**config.mk**
```make
export PLATFORM = ihp-sg13g2
export DESIGN_NAME = mini_exec_stage
export DESIGN_NICKNAME = d
export VERILOG_FILES = /design/src/rtl/mini_exec_stage.sv
export SDC_FILE = /design/constraint.sdc
export NUM_CORES = 1
export LEC_CHECK = 0
export BUFFER_PORTS_ARGS = -buffer_cell sg13g2_buf_2
export CAP_MARGIN = 20
export CORE_MARGIN = 20
export CORE_UTILIZATION = 62
export CTS_CLUSTER_SIZE = 6
export DETAILED_ROUTE_END_ITERATION = 7
export GPL_ROUTABILITY_DRIVEN = 0
export PLACE_DENSITY = 0.87
export SLEW_MARGIN = 20
export SYNTH_ARGS = -nofsm -noshare
export SYNTH_HDL_FRONTEND = slang
export SYNTH_SLANG_ARGS = --single-unit
```
**constraint.sdc**
```tcl
create_clock -name clk -period 3.7 [get_ports clk]
set_input_delay 1.11 -clock clk [delete_from_list [all_inputs] [get_ports clk]]
set_output_delay 1.11 -clock clk [all_outputs]
set_load 0.05 [all_outputs]
```
**src/rtl/mini_exec_stage.sv**
```systemverilog
// mini_exec_stage: execute stage of the mini CPU, fed by the two register-file read ports.
// It computes an ALU result, registers it and drives the register-file write port.
// Z and C flags describe the most recently written result.
// Optional feature macro: MINI_EXEC_MUL_EN.
//   Defined   : opcode 111 is an iterative shift-add multiply taking DATA_W steps.
//   Undefined : opcode 111 is accepted as a single-cycle NOP; there is no MUL state and no accumulator.
module mini_exec_stage #(
    parameter int DATA_W = 8,
    parameter int ADDR_W = 2
) (
    input  logic              clk,
    input  logic              rst,
    input  logic              in_valid,
    output logic              in_ready,
    input  logic [2:0]        in_op,
    input  logic [ADDR_W-1:0] in_dst,
    input  logic [DATA_W-1:0] in_a,
    input  logic [DATA_W-1:0] in_b,
    output logic              wb_we,
    output logic [ADDR_W-1:0] wb_waddr,
    output logic [DATA_W-1:0] wb_wdata,
    output logic              flag_z,
    output logic              flag_c,
    output logic              busy
);

    localparam logic [2:0] OP_MUL = 3'b111;

    // Returns {carry, result} for every single-cycle opcode.
    function automatic logic [DATA_W:0] alu(input logic [2:0]        op,
                                            input logic [DATA_W-1:0] a,
                                            input logic [DATA_W-1:0] b);
        logic [DATA_W:0] r;
        r = '0;
        case (op)
            3'b000:  r = {1'b0, a} + {1'b0, b};
            3'b001:  r = {(a < b), a - b};
            3'b010:  r = {1'b0, a & b};
            3'b011:  r = {1'b0, a | b};
            3'b100:  r = {1'b0, a ^ b};
            3'b101:  r = {a[DATA_W-1], a[DATA_W-2:0], 1'b0};
            3'b110:  r = {1'b0, b};
            default: r = '0;
        endcase
        return r;
    endfunction

    logic              accept;
    logic [DATA_W:0]   alu_out;
    logic              mul_done;
    logic [DATA_W-1:0] mul_res;
    logic              mul_c;
    logic [ADDR_W-1:0] mul_dst_p1;

    assign accept  = in_valid & in_ready;
    assign alu_out = alu(in_op, in_a, in_b);

`ifdef MINI_EXEC_MUL_EN
    localparam int CNT_W = (DATA_W > 1) ? $clog2(DATA_W) : 1;

    typedef enum logic {
        S_IDLE = 1'b0,
        S_MUL  = 1'b1
    } state_t;

    state_t              state_q;
    state_t              state_d;
    logic [CNT_W-1:0]    cnt_p1;
    logic [DATA_W-1:0]   mul_a_p1;
    logic [DATA_W-1:0]   mul_b_p1;
    logic [2*DATA_W-1:0] acc_p1;
    logic [2*DATA_W-1:0] acc_next;
    logic                mul_last;

    // The final step's sum feeds the writeback directly, so the result lands on the step-DATA_W edge.
    assign acc_next = acc_p1 + (mul_b_p1[0] ? ({{DATA_W{1'b0}}, mul_a_p1} << cnt_p1) : '0);
    assign mul_last = (cnt_p1 == CNT_W'(DATA_W - 1));
    assign mul_res  = acc_next[DATA_W-1:0];
    assign mul_c    = |acc_next[2*DATA_W-1:DATA_W];

    // State register and step counter; a reset mid-multiply abandons it with no writeback.
    always_ff @(posedge clk or posedge rst) begin
        if (rst) begin
            state_q <= S_IDLE;
            cnt_p1  <= '0;
        end else begin
            state_q <= state_d;
            if (state_q == S_IDLE) begin
                cnt_p1 <= '0;
            end else begin
                cnt_p1 <= cnt_p1 + CNT_W'(1);
            end
        end
    end

    // Next state: enter MUL on an accepted multiply, leave after the last step.
    always_comb begin
        state_d = state_q;
        case (state_q)
            S_IDLE:  if (accept && (in_op == OP_MUL)) state_d = S_MUL;
            S_MUL:   if (mul_last) state_d = S_IDLE;
            default: state_d = S_IDLE;
        endcase
    end

    // Handshake outputs follow the state; mul_done marks the final shift-add step.
    always_comb begin
        in_ready = (state_q == S_IDLE);
        busy     = (state_q == S_MUL);
        mul_done = (state_q == S_MUL) && mul_last;
    end

    // Multiply operands and accumulator: latched on accept, one shift-add per MUL cycle.
    always_ff @(posedge clk) begin
        if (accept && (in_op == OP_MUL)) begin
            mul_a_p1   <= in_a;
            mul_b_p1   <= in_b;
            mul_dst_p1 <= in_dst;
            acc_p1     <= '0;
        end else if (state_q == S_MUL) begin
            acc_p1   <= acc_next;
            mul_b_p1 <= mul_b_p1 >> 1;
        end
    end
`else
    assign in_ready   = 1'b1;
    assign busy       = 1'b0;
    assign mul_done   = 1'b0;
    assign mul_res    = '0;
    assign mul_c      = 1'b0;
    assign mul_dst_p1 = '0;
`endif

    // Writeback stage: register result and flags; wb_we pulses only when a result is registered.
    always_ff @(posedge clk or posedge rst) begin
        if (rst) begin
            wb_we    <= 1'b0;
            wb_waddr <= '0;
            wb_wdata <= '0;
            flag_z   <= 1'b0;
            flag_c   <= 1'b0;
        end else begin
            wb_we <= 1'b0;
            if (mul_done) begin
                wb_we    <= 1'b1;
                wb_waddr <= mul_dst_p1;
                wb_wdata <= mul_res;
                flag_z   <= (mul_res == '0);
                flag_c   <= mul_c;
            end else if (accept && (in_op != OP_MUL)) begin
                wb_we    <= 1'b1;
                wb_waddr <= in_dst;
                wb_wdata <= alu_out[DATA_W-1:0];
                flag_z   <= (alu_out[DATA_W-1:0] == '0);
                flag_c   <= alu_out[DATA_W];
            end
        end
    end

endmodule

```
Yosys cells after proc, flatten, opt, wreduce, memory -nomap -nowiden
Index checks and enable logic that the tools add are counted.
Storage, ports and cells
  register bits: 13
  bits in latches: 0
  RAM bits: 0
  bits in read-only memories: 0
  input port bits: 24
  output and inout bits: 15
  logic and storage cells: 23
  memories: 0
Operators by class
  $add $sub $neg: 2
  $mul: 0
  div/mod/pow operators: 0
  order comparisons: 1
  equality and inequality tests: 7
  shift-type cells: 0
  muxes and demuxes: 2
  bitwise gates (word level): 3
  reductions and logical operators: 3
Operators with widths (number)
  $pmux 9 s7: 1
  $add 8x8->9: 1
  $eq 3x3->1 const B: 3
  $and 8x8->8: 1
  $logic_not 8->1: 1
  $lt 8x8->1: 1
  $or 8x8->8: 1
  $sub 8x8->8: 1
  $xor 8x8->8: 1
  $eq 3x2->1 const B: 2
  $eq 3x1->1 const B: 1
  $logic_not 3->1: 1
  $ne 3x3->1 const B: 1
  $logic_and 1x1->1: 1
  $mux 1: 1

Depth between registers and ports, before layout
Gate-level depths: netlist (run 1).
  depth after elaboration: 3
  gate-level depth with buffers: 10
  mapped depth without buffers: 8

Least setup slack after synthesis (run 1)
No wires, ideal clock.
  kind: input to register
  start point: in in_b[2]
  end point: reg flag_z
  setup time: 0.127 ns
  arrival time: 2.251 ns
  required time: 3.573 ns
  setup slack: 1.322 ns
  stages on the path: 10
  buffers on the path: 2
  cell sequence: buf_4 -> inv_1 -> a221oi_1 -> nor4_1 -> or3_1 -> buf_4 -> mux2_1 -> nand4_1 -> or4_1 -> o21ai_1
Between the ends
  longest elaborated chain between the ends: 3
  elaborated cells on any way between the ends: 7
  those cells by class: add/sub (2); mux (1); bitwise (3); reduce/logical (1)
RTL lines
  start: declaration: RTL line 18  | input logic [DATA_W-1:0] in_b,
  $sub 8x8->8 (tied with other cells): RTL line 37  | 3'b001: r = {(a < b), a - b};
  $pmux 9 s7 (*): RTL line 35  | case (op)
  $logic_not 8->1 (*): RTL line 154  | flag_z <= (alu_out[DATA_W-1:0] == '0);
  end signal: assignment: RTL line 148  | flag_z <= (mul_res == '0);
  end signal: assignment: RTL line 154
  end: declaration: RTL line 22  | output logic flag_z,
Every way passes the cells marked *; elsewhere a longest branch is shown, timed or not.
A chain may end at the register's enable or synchronous reset.

Worst setup path in the final report (run 1)
  start point: in in_a[2]
  end point: reg flag_z
Between the ends
  longest elaborated chain between the ends: 3
  elaborated cells on any way between the ends: 7
  those cells by class: add/sub (2); mux (1); bitwise (3); reduce/logical (1)
RTL lines
  start: declaration: RTL line 17  | input logic [DATA_W-1:0] in_a,
  $sub 8x8->8 (tied with other cells): RTL line 37
  $pmux 9 s7 (*): RTL line 35
  $logic_not 8->1 (*): RTL line 154
Marks and branches as above.

==> results by group, run 1 <==
Power
  • Comb pwr share: between 30% and 40%
  • Fraction of power consumed by sequential logic: roughly half
  • Lkg Pwr: approximately 100 nW
  • Net Switching: between 0.1 and 0.15 mW
  • Pwr Density: 133 nW/um^2
  • Sw frac: approximately 32%
  • Internal: roughly 0.31 mW
  • Clk pwr share: between 10% and 20%
  • VDD IR-drop max: about 0.6 mV

Status
  • Status: completed

Setup path
  • R2R setup slack: about 3.3 ns
  • Crit end category: flop
  • Reg-to-reg endpoint: wb_wdata[6]
  • Crit Path Max Fanout: 8
  • Worst EP arrival: 2.64 ns
  • WS Path Type: input pin to flop
  • Critical Path RT: around 3.8 ns
  • Element type at the critical path start: input pin
  • Worst reg2reg path depth: 1
  • Reg2reg start: wb_wdata[6]

Floorplanning
  • Initial Utilization: between 60% and 70%
  • Core area: 4800 sq um
  • Tap Cells: 0
  • Row count: 18
  • Io pins: 39
  • Overall die area: between 10000 and 15000 sq um
  • Die W: between 100 and 150 microns
  • Die Height: 111 microns

Detailed routing
  • First-pass DRT Iterations: 4
  • Vias: 2028
  • Final WL: ~6700 microns
  • DRT antenna net count: 0
  • Number of vias per cell: about 6.7
  • Wire length per cell: 22.0 microns
  • Detailed Route Iter0 Violations: 171
  • DRC Markers: 0

Timing
  • Pins over their fanout limit: 0
  • Total negative slack: 0 ns
  • Final Hold Viols: 0
  • Clock skew: 0 ns
  • Final worst slack: roughly 1.1 ns
  • # setup viols final: 0
  • Final period utilization: 70.1%
  • Tmin final: 2.60 ns
  • Least-Margin Pin Slew: ~0.35 ns
  • Achievable frequency: a little under 0.4 GHz
  • Rel. slew slack: around 86%
  • RSZ-0062 raised after global routing: no
  • Slew Viols, Final: 0

Worst hold path
  • Hold Path Origin: wb_wdata[2]
  • Hold EP: wb_wdata[2]
  • Hold depth: 2
  • Min-Delay Path Class: flop to flop

Placement
  • Placed Cells incl. Taps: 300
  • Dpl hpwl: about 5600 microns
  • Placed cell areas: around 3400 sq um
  • Placement Setup Slack: about 0.95 ns
  • I/O Buffers: 36

Cells and area
  • Final Cell Area: 3430 sq um
  • P&R area growth vs syn: 9.06%
  • Share of layout cells above drive strength 1: 14.8%
  • Most frequent cells in the layout: 36 x buf_2, 28 x nand2_1, 28 x o21ai_1
  • Nets: between 300 and 400
  • Commonest non-fill, non-tap cell in the layout: buf_2
  • Ant diodes: 0
  • Finished Layout Cells: a little over 300

Synthesis
  • Post-Syn Nets: 289
  • Synth warn: 1
  • Avg Cell Area, Syn: approximately 12 sq um
  • Unique cell type count in the Yosys netlist: 37
  • Yosys reg bits: 13
  • Mapped Area: around 3100 sq um
  • Register area share after synthesis: about 20%
  • Post-Synthesis Cells: between 200 and 300

CTS
  • Num CTS Buffers: 3
  • Cts hold-fix bufs: 0
  • H-tree depth: 1
  • CTS tree: done
  • Clock buffer depth: 2
  • Cts repair resizes: 0
  • CTS Sinks: 13
  • Clock-pin slew on the worst setup and hold paths: approximately 0.040 ns
  • Clock Latency Late Sink: 0.17 ns
  • Root cell of the clock tree: buf_4
  • Setup repair bufs after CTS: 0

Global routing
  • Total grt overflow: 0
  • Total GRT Usage: around 7.5%
  • First-pass GRT wire length: 10900 microns
  • Vias in the first global route: between 1.5k and 2k
  • Largest net degree at the start of global routing: 9
  • Number of antenna violations at the first check in global routing: 0

Job
  • Max-cap viol count: 0
-- registers in the layout, indices dropped and copies added, names as in the netlist --
signal    cells
flag_c        1
wb_waddr      2
wb_we         1
flag_z        1
wb_wdata      8
-- power by group through the flow --
stage	clock, mW	sequential, mW	combinational (mW)
after global placement	0	0.222	0.174
after detailed placement	0	0.223	0.177
after global routing	0.0636	0.222	0.193
final	0.0578	0.220	0.179
after CTS	0.0593	0.221	0.178
after floorplan	0	0.256	0.0985
-- worst max path at each step --
| stage | start | to | slack (ns) | cells past startpoint |
|---|---|---|---|---|
| 2_1_floorplan | in_b[2] | flag_z | 1.32 | 10 |
| 3_3_place_gp | in_a[2] | flag_z | 0.96 | 10 |
| 3_5_place_dp | in_a[2] | flag_z | 0.95 | 10 |
| 4_1_cts | in_a[2] | flag_z | 1.13 | 10 |
| 5_1_grt | in_a[2] | flag_z | 1.01 | 10 |
| 6_report | in_a[2] | flag_z | 1.10 | 10 |
-- cell families (layout without fill, tap and decap cells) --
logic type      after synthesis  in the layout  share of synthesized area (%)
xor+xnor                     10             10                           4.62
flops                        13             13                           20.3
mux                          10             10                           5.83
simple gates                135            135                           39.6
buf+inv                      34             73                           9.53
other cells                   2              2                          0.462
compound gates               61             61                           19.7
-- cell usage after synthesis --
cell type / instances / area, sq um
nor2b_2: 1 / 12.7
nand2b_2: 1 / 14.5
nor2_1: 21 / 152
nor4_1: 5 / 54.4
nand2b_1: 16 / 145
tiehi: 1 / 7.26
a22oi_1: 9 / 97.6
buf_1: 6 / 43.5
buf_4: 5 / 72.6
nand2_1: 28 / 203
or2_1: 1 / 9.07
nand4_1: 7 / 76.2
a21oi_2: 1 / 14.5
buf_16: 1 / 45.4
xor2_1: 6 / 87.1
and4_1: 3 / 43.5
o21ai_1: 28 / 254
a21oi_1: 13 / 118
buf_2: 5 / 45.4
dfrbpq_1: 13 / 637
nor2b_1: 5 / 45.4
or2_2: 1 / 10.9
and3_1: 3 / 38.1
or4_1: 2 / 29.0
nand3b_1: 4 / 50.8
inv_1: 17 / 92.5
a221oi_1: 5 / 72.6
mux2_1: 9 / 163
or3_1: 4 / 50.8
tielo: 1 / 7.26
nor3_1: 12 / 109
nand3_1: 14 / 127
a21o_1: 5 / 63.5
nor3_2: 1 / 16.3
mux2_2: 1 / 20.0
xnor2_1: 4 / 58.1
and2_1: 6 / 54.4
-- area by class of cell --
class / instances / area (sq um)
sequential: 13 / 637
inverter: 17 / 92.5
clock buffer: 3 / 43.5
clock inverter: 1 / 5.44
fill: 267 / 1370
multi-input combinational: 216 / 2190
timing repair buffer: 52 / 443
tie: 2 / 14.5
-- worst max-delay path, cell delays in order --
cell and delay (ns):
buf_2 0.08, buf_1 0.13, nor2b_2 0.13, nor3_1 0.20, nor4_1 0.10, or3_1 0.26, mux2_1 0.17, nand4_1 0.16
or4_1 0.24, o21ai_1 0.08
-- stage by stage --
| stage | power [mW] | util, % | hold WS [ns] |
|---|---|---|---|
| CTS | 0.458 | 71.4 | 0.290 |
| global route | 0.479 | 71.4 | 0.305 |
| global placement | 0.396 | 70.4 | 0.273 |
| detailed placement | 0.400 | 70.4 | 0.276 |
| finish | 0.456 | 71.4 | 0.287 |
| floorplan | 0.355 | - | 0.406 |
-- per-layer routing --
metal   share of wire [%]  global-route usage, %  routed length (microns)  vias up
Metal5                  0                      0                        0        -
Metal1                  -                      -                        -     1018
Metal3                 45                   11.4                     3040       80
Metal4                4.7                      0                      314        0
Metal2                 50                   19.5                     3340      930
No activity file was read; power rests on OpenSTA's default activity.
==> inputs of run 2 (changes only) <==
--- a/config.mk
+++ b/config.mk
@@ -8,11 +8,11 @@
 export BUFFER_PORTS_ARGS = -buffer_cell sg13g2_buf_2
 export CAP_MARGIN = 20
 export CORE_MARGIN = 20
-export CORE_UTILIZATION = 62
+export CORE_UTILIZATION = 52
 export CTS_CLUSTER_SIZE = 6
 export DETAILED_ROUTE_END_ITERATION = 7
 export GPL_ROUTABILITY_DRIVEN = 0
-export PLACE_DENSITY = 0.87
+export PLACE_DENSITY = 0.78
 export SLEW_MARGIN = 20
 export SYNTH_ARGS = -nofsm -noshare
 export SYNTH_HDL_FRONTEND = slang
==> constraint.sdc (replaced) <==
create_clock -name clk -period 2.27 [get_ports clk]
set_input_delay 0.681 -clock clk [delete_from_list [all_inputs] [get_ports clk]]
set_output_delay 0.681 -clock clk [all_outputs]
set_load 0.05 [all_outputs]
==> run 2 against run 1 <==
Compared with the run above: via count is 4.5% lower; utilization shrank 9.5 points; die area rose by 12%; clock-buffer cell count is the same; sequential power increased by 63%; clock skew unchanged; hold slack got worse by 0.0063 ns; worst setup slack worse by 0.89 ns; wire length grew 0.76%; register-to-register slack got worse by 1.4 ns; sequential share of layout area about the same; largest cell class unchanged.
==> results by group, run 2 (synthesized netlist as in run 1, its figures left out) <==
Cells and area
  • Nets: 330 (+0.30%)
  • Most flops, register: wb_wdata
  • Commonest non-fill, non-tap cell in the layout: buf_2
  • Largest registers: wb_wdata (8), wb_waddr (2)
  • Ant diodes: 0 (unchanged)
  • Most frequent cells in the layout: 37 x buf_2, 28 x nand2_1, 28 x o21ai_1
  • Final core occ: 61.9% (-9.5 points)
  • P&R area growth vs syn: 9.35%
  • Max reg flops: 8 (unchanged)
  • Share of layout cells above drive strength 1: 15.1% (+0.28 points)

Floorplanning
  • Overall die area: 13900 sq um (+12%)
  • Io pins: 39 (unchanged)
  • Tap Cells: 0 (unchanged)
  • Row count: 19 (+1)
  • Core area: 5550 sq um (+16%)
  • Initial Utilization: 56.6% (-8.8 points)
  • Die Height: 118 microns (+5.9%)
  • Die W: 118 microns (+5.9%)

Setup path
  • Crit Path Max Fanout: 8 (unchanged)
  • Worst EP arrival: 2.10 ns (-0.54 ns)
  • WS Path Type: input pin to flop
  • Critical Path RT: 2.32 ns (-1.43 ns)
  • Crit path max-delay cell type: or3_1
  • Buf+Inv Stages, Crit Path: 1 (-1)
  • Delay-heaviest family, CP: simple AND/OR/NAND/NOR gates
  • Element type at the critical path start: input pin
  • Crit end category: flop
  • Cell breakdown of the critical path: buf_2 -> nand2b_2 -> a221oi_1 -> nor4_1 -> or3_1 -> mux2_1 -> nand4_1 -> or4_1 -> o21ai_1
  • Max stage delay on crit path: 0.25 ns (about the same)

CTS
  • Clock Latency Late Sink: 0.17 ns (about the same)
  • H-tree depth: 1 (unchanged)
  • Root cell of the clock tree: buf_4
  • Setup repair bufs after CTS: 0 (unchanged)
  • CTS tree: done
  • CTS Sinks: 13 (unchanged)
  • Cts repair resizes: 0 (unchanged)
  • Clock buffer depth: 2 (unchanged)
  • Num CTS Buffers: 3 (unchanged)
  • Cts hold-fix bufs: 0 (unchanged)
  • Clock-pin slew on the worst setup and hold paths: 0.04 ns (about the same)

Global routing
  • First-pass GRT wire length: 11000 microns (+0.66%)
  • Total GRT Usage: 6.60% (-0.87 points)
  • Vias in the first global route: 1986 (+6.4%)
  • Largest net degree at the start of global routing: 9 (unchanged)
  • Total grt overflow: 0 (unchanged)
  • Number of antenna violations at the first check in global routing: 0 (unchanged)

Power
  • Lkg Pwr: 140 nW (+41%)
  • Pwr Density: 215 nW/um^2 (+61%)
  • VDD IR-drop max: 1.95 mV (+220%)

Detailed routing
  • Routed wl Metal4: 275 microns (-12%)
  • DRC Markers: 0 (unchanged)
  • Vias: 1937 (-4.5%)
  • Metal2 WL: 3410 microns (+2.3%)
  • Final WL: 6740 microns (+0.76%)
  • Detailed Route Iter0 Violations: 130 (-24%)
  • First-pass DRT Iterations: 4 (unchanged)
  • Wire length per cell: 22.1 microns (+0.43%)
  • Number of vias per cell: 6.35 (-4.8%)
  • Detail Route Metal3 WL: 3050 microns (+0.39%)
  • DRT antenna net count: 0 (unchanged)

Job
  • Max-cap viol count: 0 (unchanged)

Timing
  • Rel. slew slack: 85.5% (-0.45 points)
  • Hold Slack: 0.281 ns (-0.00631 ns)
  • Final Hold Viols: 0 (unchanged)
  • # setup viols final: 0 (unchanged)
  • RSZ-0062 raised after global routing: no
  • Least-Margin Pin Slew: 0.364 ns (+0.0112 ns)
  • Slew Viols, Final: 0 (unchanged)
  • Clock skew: 0 ns (unchanged)
  • Tmin final: roughly 2 ns
  • Achievable frequency: 0.487 GHz
  • Total negative slack: 0 ns (unchanged)
  • Pins over their fanout limit: 0 (unchanged)
  • Final period utilization: between 90% and 100%

Worst hold path
  • Min-Delay Path Class: flop to flop

Placement
  • I/O Buffers: 36 (unchanged)
  • Dpl hpwl: 5620 microns (+0.75%)

Status
  • Status: completed
## run 2: per-stage QoR
step	setup WS, ns	area, sq um	std cells	power (mW)
after floorplan	0.321	3140	265	0.578
after global placement	0.105	3390	301	0.648
after detailed placement	0.0570	3390	301	0.651
after global routing	0.114	3440	305	0.778
final	0.215	3440	305	0.739
after CTS	0.236	3440	305	0.742
## run 2: routing by layer
metal   vias to the layer above  part of all wire (%)  global-route usage, %
Metal4                        0                   4.1                      0
Metal3                       56                    45                   10.4
Metal2                      860                    51                   16.8
Metal1                     1021                     -                      -
Metal5                        -                     0                      0
## run 2: area by class of cell
| class | instances | area (sq um) |
|---|---|---|
| sequential | 13 | 637 |
| fill | 341 | 2110 |
| inverter | 17 | 92.5 |
| tie | 2 | 14.5 |
| clock inverter | 1 | 5.44 |
| clock buffer | 3 | 43.5 |
| timing repair buffer | 53 | 452 |
| multi-input combinational | 216 | 2190 |
## run 2: final timing paths
path                              from           to  slack [ns]  cells after the start
max                            in_a[0]       flag_z        0.22                      9
min                        wb_wdata[2]  wb_wdata[2]        0.28                      2
max reg2reg                wb_wdata[6]  wb_wdata[6]        1.85                      1
min reg2reg                wb_wdata[2]  wb_wdata[2]        0.28                      2
max in group asynchronous          rst       flag_c        1.19                      3
min in group asynchronous          rst  wb_wdata[3]        0.81                      2
## run 2: power by group
group / total (mW) / internal (mW) / switching [mW]
Combinational: 0.289 / 0.107 / 0.182
Sequential: 0.358 / 0.349 / 0.00948
Clock: 0.0910 / 0.0499 / 0.0410
==> inputs of run 3 (changes only) <==
==> constraint.sdc (replaced) <==
create_clock -name clk -period 1.8 [get_ports clk]
set_input_delay 0.54 -clock clk [delete_from_list [all_inputs] [get_ports clk]]
set_output_delay 0.54 -clock clk [all_outputs]
set_load 0.05 [all_outputs]
==> run 3 against run 2 <==
Compared with the run above: combinational power rose by 44%; first-iteration DRC count fell by 25%; critical path depth did not move; register-to-register slack got worse by 0.47 ns; via count rose by 8.1%; power rose by 33%; worst setup slack got worse by 0.18 ns; wire length rose by 4.2%; final cell count rose by 22%; sequential cell count did not move; critical endpoint unchanged; highest routed layer unchanged.
==> results by group, run 3 (synthesized netlist as in run 1, its figures left out) <==
Status
  • Status: completed

Timing
  • Tmin final: approximately 1.8 ns
  • Least-Margin Pin Slew: 0.354 ns (-0.0102 ns)
  • Slew Viols, Final: 0 (unchanged)
  • Pins over their fanout limit: 0 (unchanged)
  • Final period utilization: 97.9%
  • Clock skew: 0 ns (unchanged)
  • RSZ-0062 raised after global routing: yes
  • Final Hold Viols: 0 (unchanged)
  • # setup viols final: 0 (unchanged)
  • Total negative slack: 0 ns (unchanged)
  • Rel. slew slack: 85.9% (+0.41 points)
  • Achievable frequency: approximately 0.57 GHz

Setup path
  • Element type at the critical path start: input pin
  • WS Path Type: input pin to flop
  • Critical Path RT: 1.84 ns (-0.48 ns)
  • Worst EP arrival: 1.80 ns (-0.30 ns)
  • Crit Path Max Fanout: 4 (-4)
  • Crit end category: flop

Detailed routing
  • Vias: 2093 (+8.1%)
  • Number of vias per cell: 5.64 (-11%)
  • First-pass DRT Iterations: 4 (unchanged)
  • Detailed Route Iter0 Violations: 97 (-25%)
  • Wire length per cell: 18.9 microns (-14%)
  • DRT antenna net count: 0 (unchanged)
  • Final WL: 7030 microns (+4.2%)
  • DRC Markers: 0 (unchanged)

Worst hold path
  • Min-Delay Path Class: flop to flop

Power
  • Design Power: 0.981 mW (+33%)
  • Internal: 0.676 mW (+33%)
  • Sw frac: 31.1% (-0.35 points)
  • Pwr Density: 245 nW/um^2 (+14%)
  • Comb pwr share: 42.3% (+3.1 points)
  • Fraction of power consumed by sequential logic: 46.1% (-2.4 points)
  • VDD IR-drop max: 1.59 mV (-19%)
  • Clk pwr share: 11.6% (-0.7 points)
  • Net Switching: 0.305 mW (+31%)
  • Lkg Pwr: 118 nW (-16%)

Floorplanning
  • Die W: 118 microns (unchanged)
  • Io pins: 39 (unchanged)
  • Initial Utilization: 56.6% (unchanged)
  • Core area: 5550 sq um (unchanged)
  • Row count: 19 (unchanged)
  • Overall die area: 13900 sq um (unchanged)
  • Tap Cells: 0 (unchanged)
  • Die Height: 118 microns (unchanged)

Cells and area
  • Max reg flops: 8 (unchanged)
  • P&R area growth vs syn: 27.3%
  • Finished Layout Cells: 371 (+22%)
  • Ant diodes: 0 (unchanged)
  • Nets: 396 (+20%)
  • Final Cell Area: 4000 sq um (+16%)
  • Final core occ: 72.1% (+10 points)
  • Largest registers: wb_wdata (8), wb_waddr (2)
  • Most flops, register: wb_wdata
  • Share of layout cells above drive strength 1: 15.4% (+0.28 points)
  • Most frequent cells in the layout: 71 x buf_1, 45 x buf_2, 28 x nand2_1, 28 x o21ai_1, 21 x nor2_1
  • Commonest non-fill, non-tap cell in the layout: buf_1

CTS
  • Cts hold-fix bufs: 0 (unchanged)
  • CTS tree: done
  • H-tree depth: 1 (unchanged)
  • Clock Latency Late Sink: 0.17 ns (about the same)
  • Num CTS Buffers: 3 (unchanged)
  • CTS Sinks: 13 (unchanged)
  • Clock buffer depth: 2 (unchanged)
  • Clock-pin slew on the worst setup and hold paths: 0.04 ns (about the same)
  • Root cell of the clock tree: buf_4

Placement
  • Dpl hpwl: 6100 microns (+8.5%)
  • Placed Cells incl. Taps: 364 (+21%)
  • I/O Buffers: 36 (unchanged)
  • Placed cell areas: 3890 sq um (+15%)

Global routing
  • Vias in the first global route: 2052 (+3.3%)
  • Total grt overflow: 0 (unchanged)
  • Largest net degree at the start of global routing: 9 (unchanged)
  • Number of antenna violations at the first check in global routing: 0 (unchanged)
  • Total GRT Usage: 6.78% (+0.18 points)
  • First-pass GRT wire length: 11300 microns (+3.4%)

Job
  • Max-cap viol count: 0 (unchanged)
[run 3: path summary, 6_finish.rpt]
kind / start / endpoint / slack (ns) / cells past startpoint
max reg2reg: wb_wdata[6] / wb_wdata[6] / 1.38 / 1
min reg2reg: wb_wdata[3] / wb_wdata[3] / 0.28 / 2
max in group asynchronous: rst / wb_wdata[5] / 0.85 / 3
min in group asynchronous: rst / wb_wdata[3] / 0.70 / 2
max: in_a[0] / flag_z / 0.04 / 9
min: wb_wdata[3] / wb_wdata[3] / 0.28 / 2
[run 3: cell type report]
cell class                 instances  area (sq um)
timing repair buffer             119          1020
clock inverter                     1          5.44
clock buffer                       3          43.5
tie                                2          14.5
sequential                        13           637
multi-input combinational        216          2190
inverter                          17          92.5
fill                             287          1550
[run 3: worst max-delay path: stages]
cell	delay, ns
buf_16	0.06
nand2b_2	0.11
a221oi_1	0.21
nor4_1	0.09
or3_1	0.22
mux2_1	0.16
nand4_1	0.12
or4_1	0.23
o21ai_1	0.08
[run 3: stage by stage]
stage / setup WS [ns] / hold WS, ns
floorplan: 0.00481 / 0.406
global placement: -0.119 / 0.273
detailed placement: -0.170 / 0.275
CTS: 0.00595 / 0.287
global route: -0.0392 / 0.303
finish: 0.0383 / 0.283
[run 3: layer usage]
layer | track usage (%) | routed length, microns | vias to the layer above
Metal5 | 0 | 0 | -
Metal4 | 0 | 236 | 0
Metal3 | 10.6 | 3130 | 53
Metal2 | 17.4 | 3670 | 888
Metal1 | - | - | 1152
[run 3: power by group through the flow]
stage	sequential [mW]	combinational [mW]	clock, mW
6_report	0.452	0.415	0.114
2_1_floorplan	0.526	0.206	0
5_1_grt	0.456	0.451	0.128
4_1_cts	0.453	0.408	0.116
3_5_place_dp	0.457	0.407	0
3_3_place_gp	0.456	0.401	0
[run 3: repair_timing]
item	4_1_cts	5_1_grt
resized for setup	0	2
endpoints found under the hold margin	0	0
endpoints found under the setup margin	0	4
setup buffers	0	3
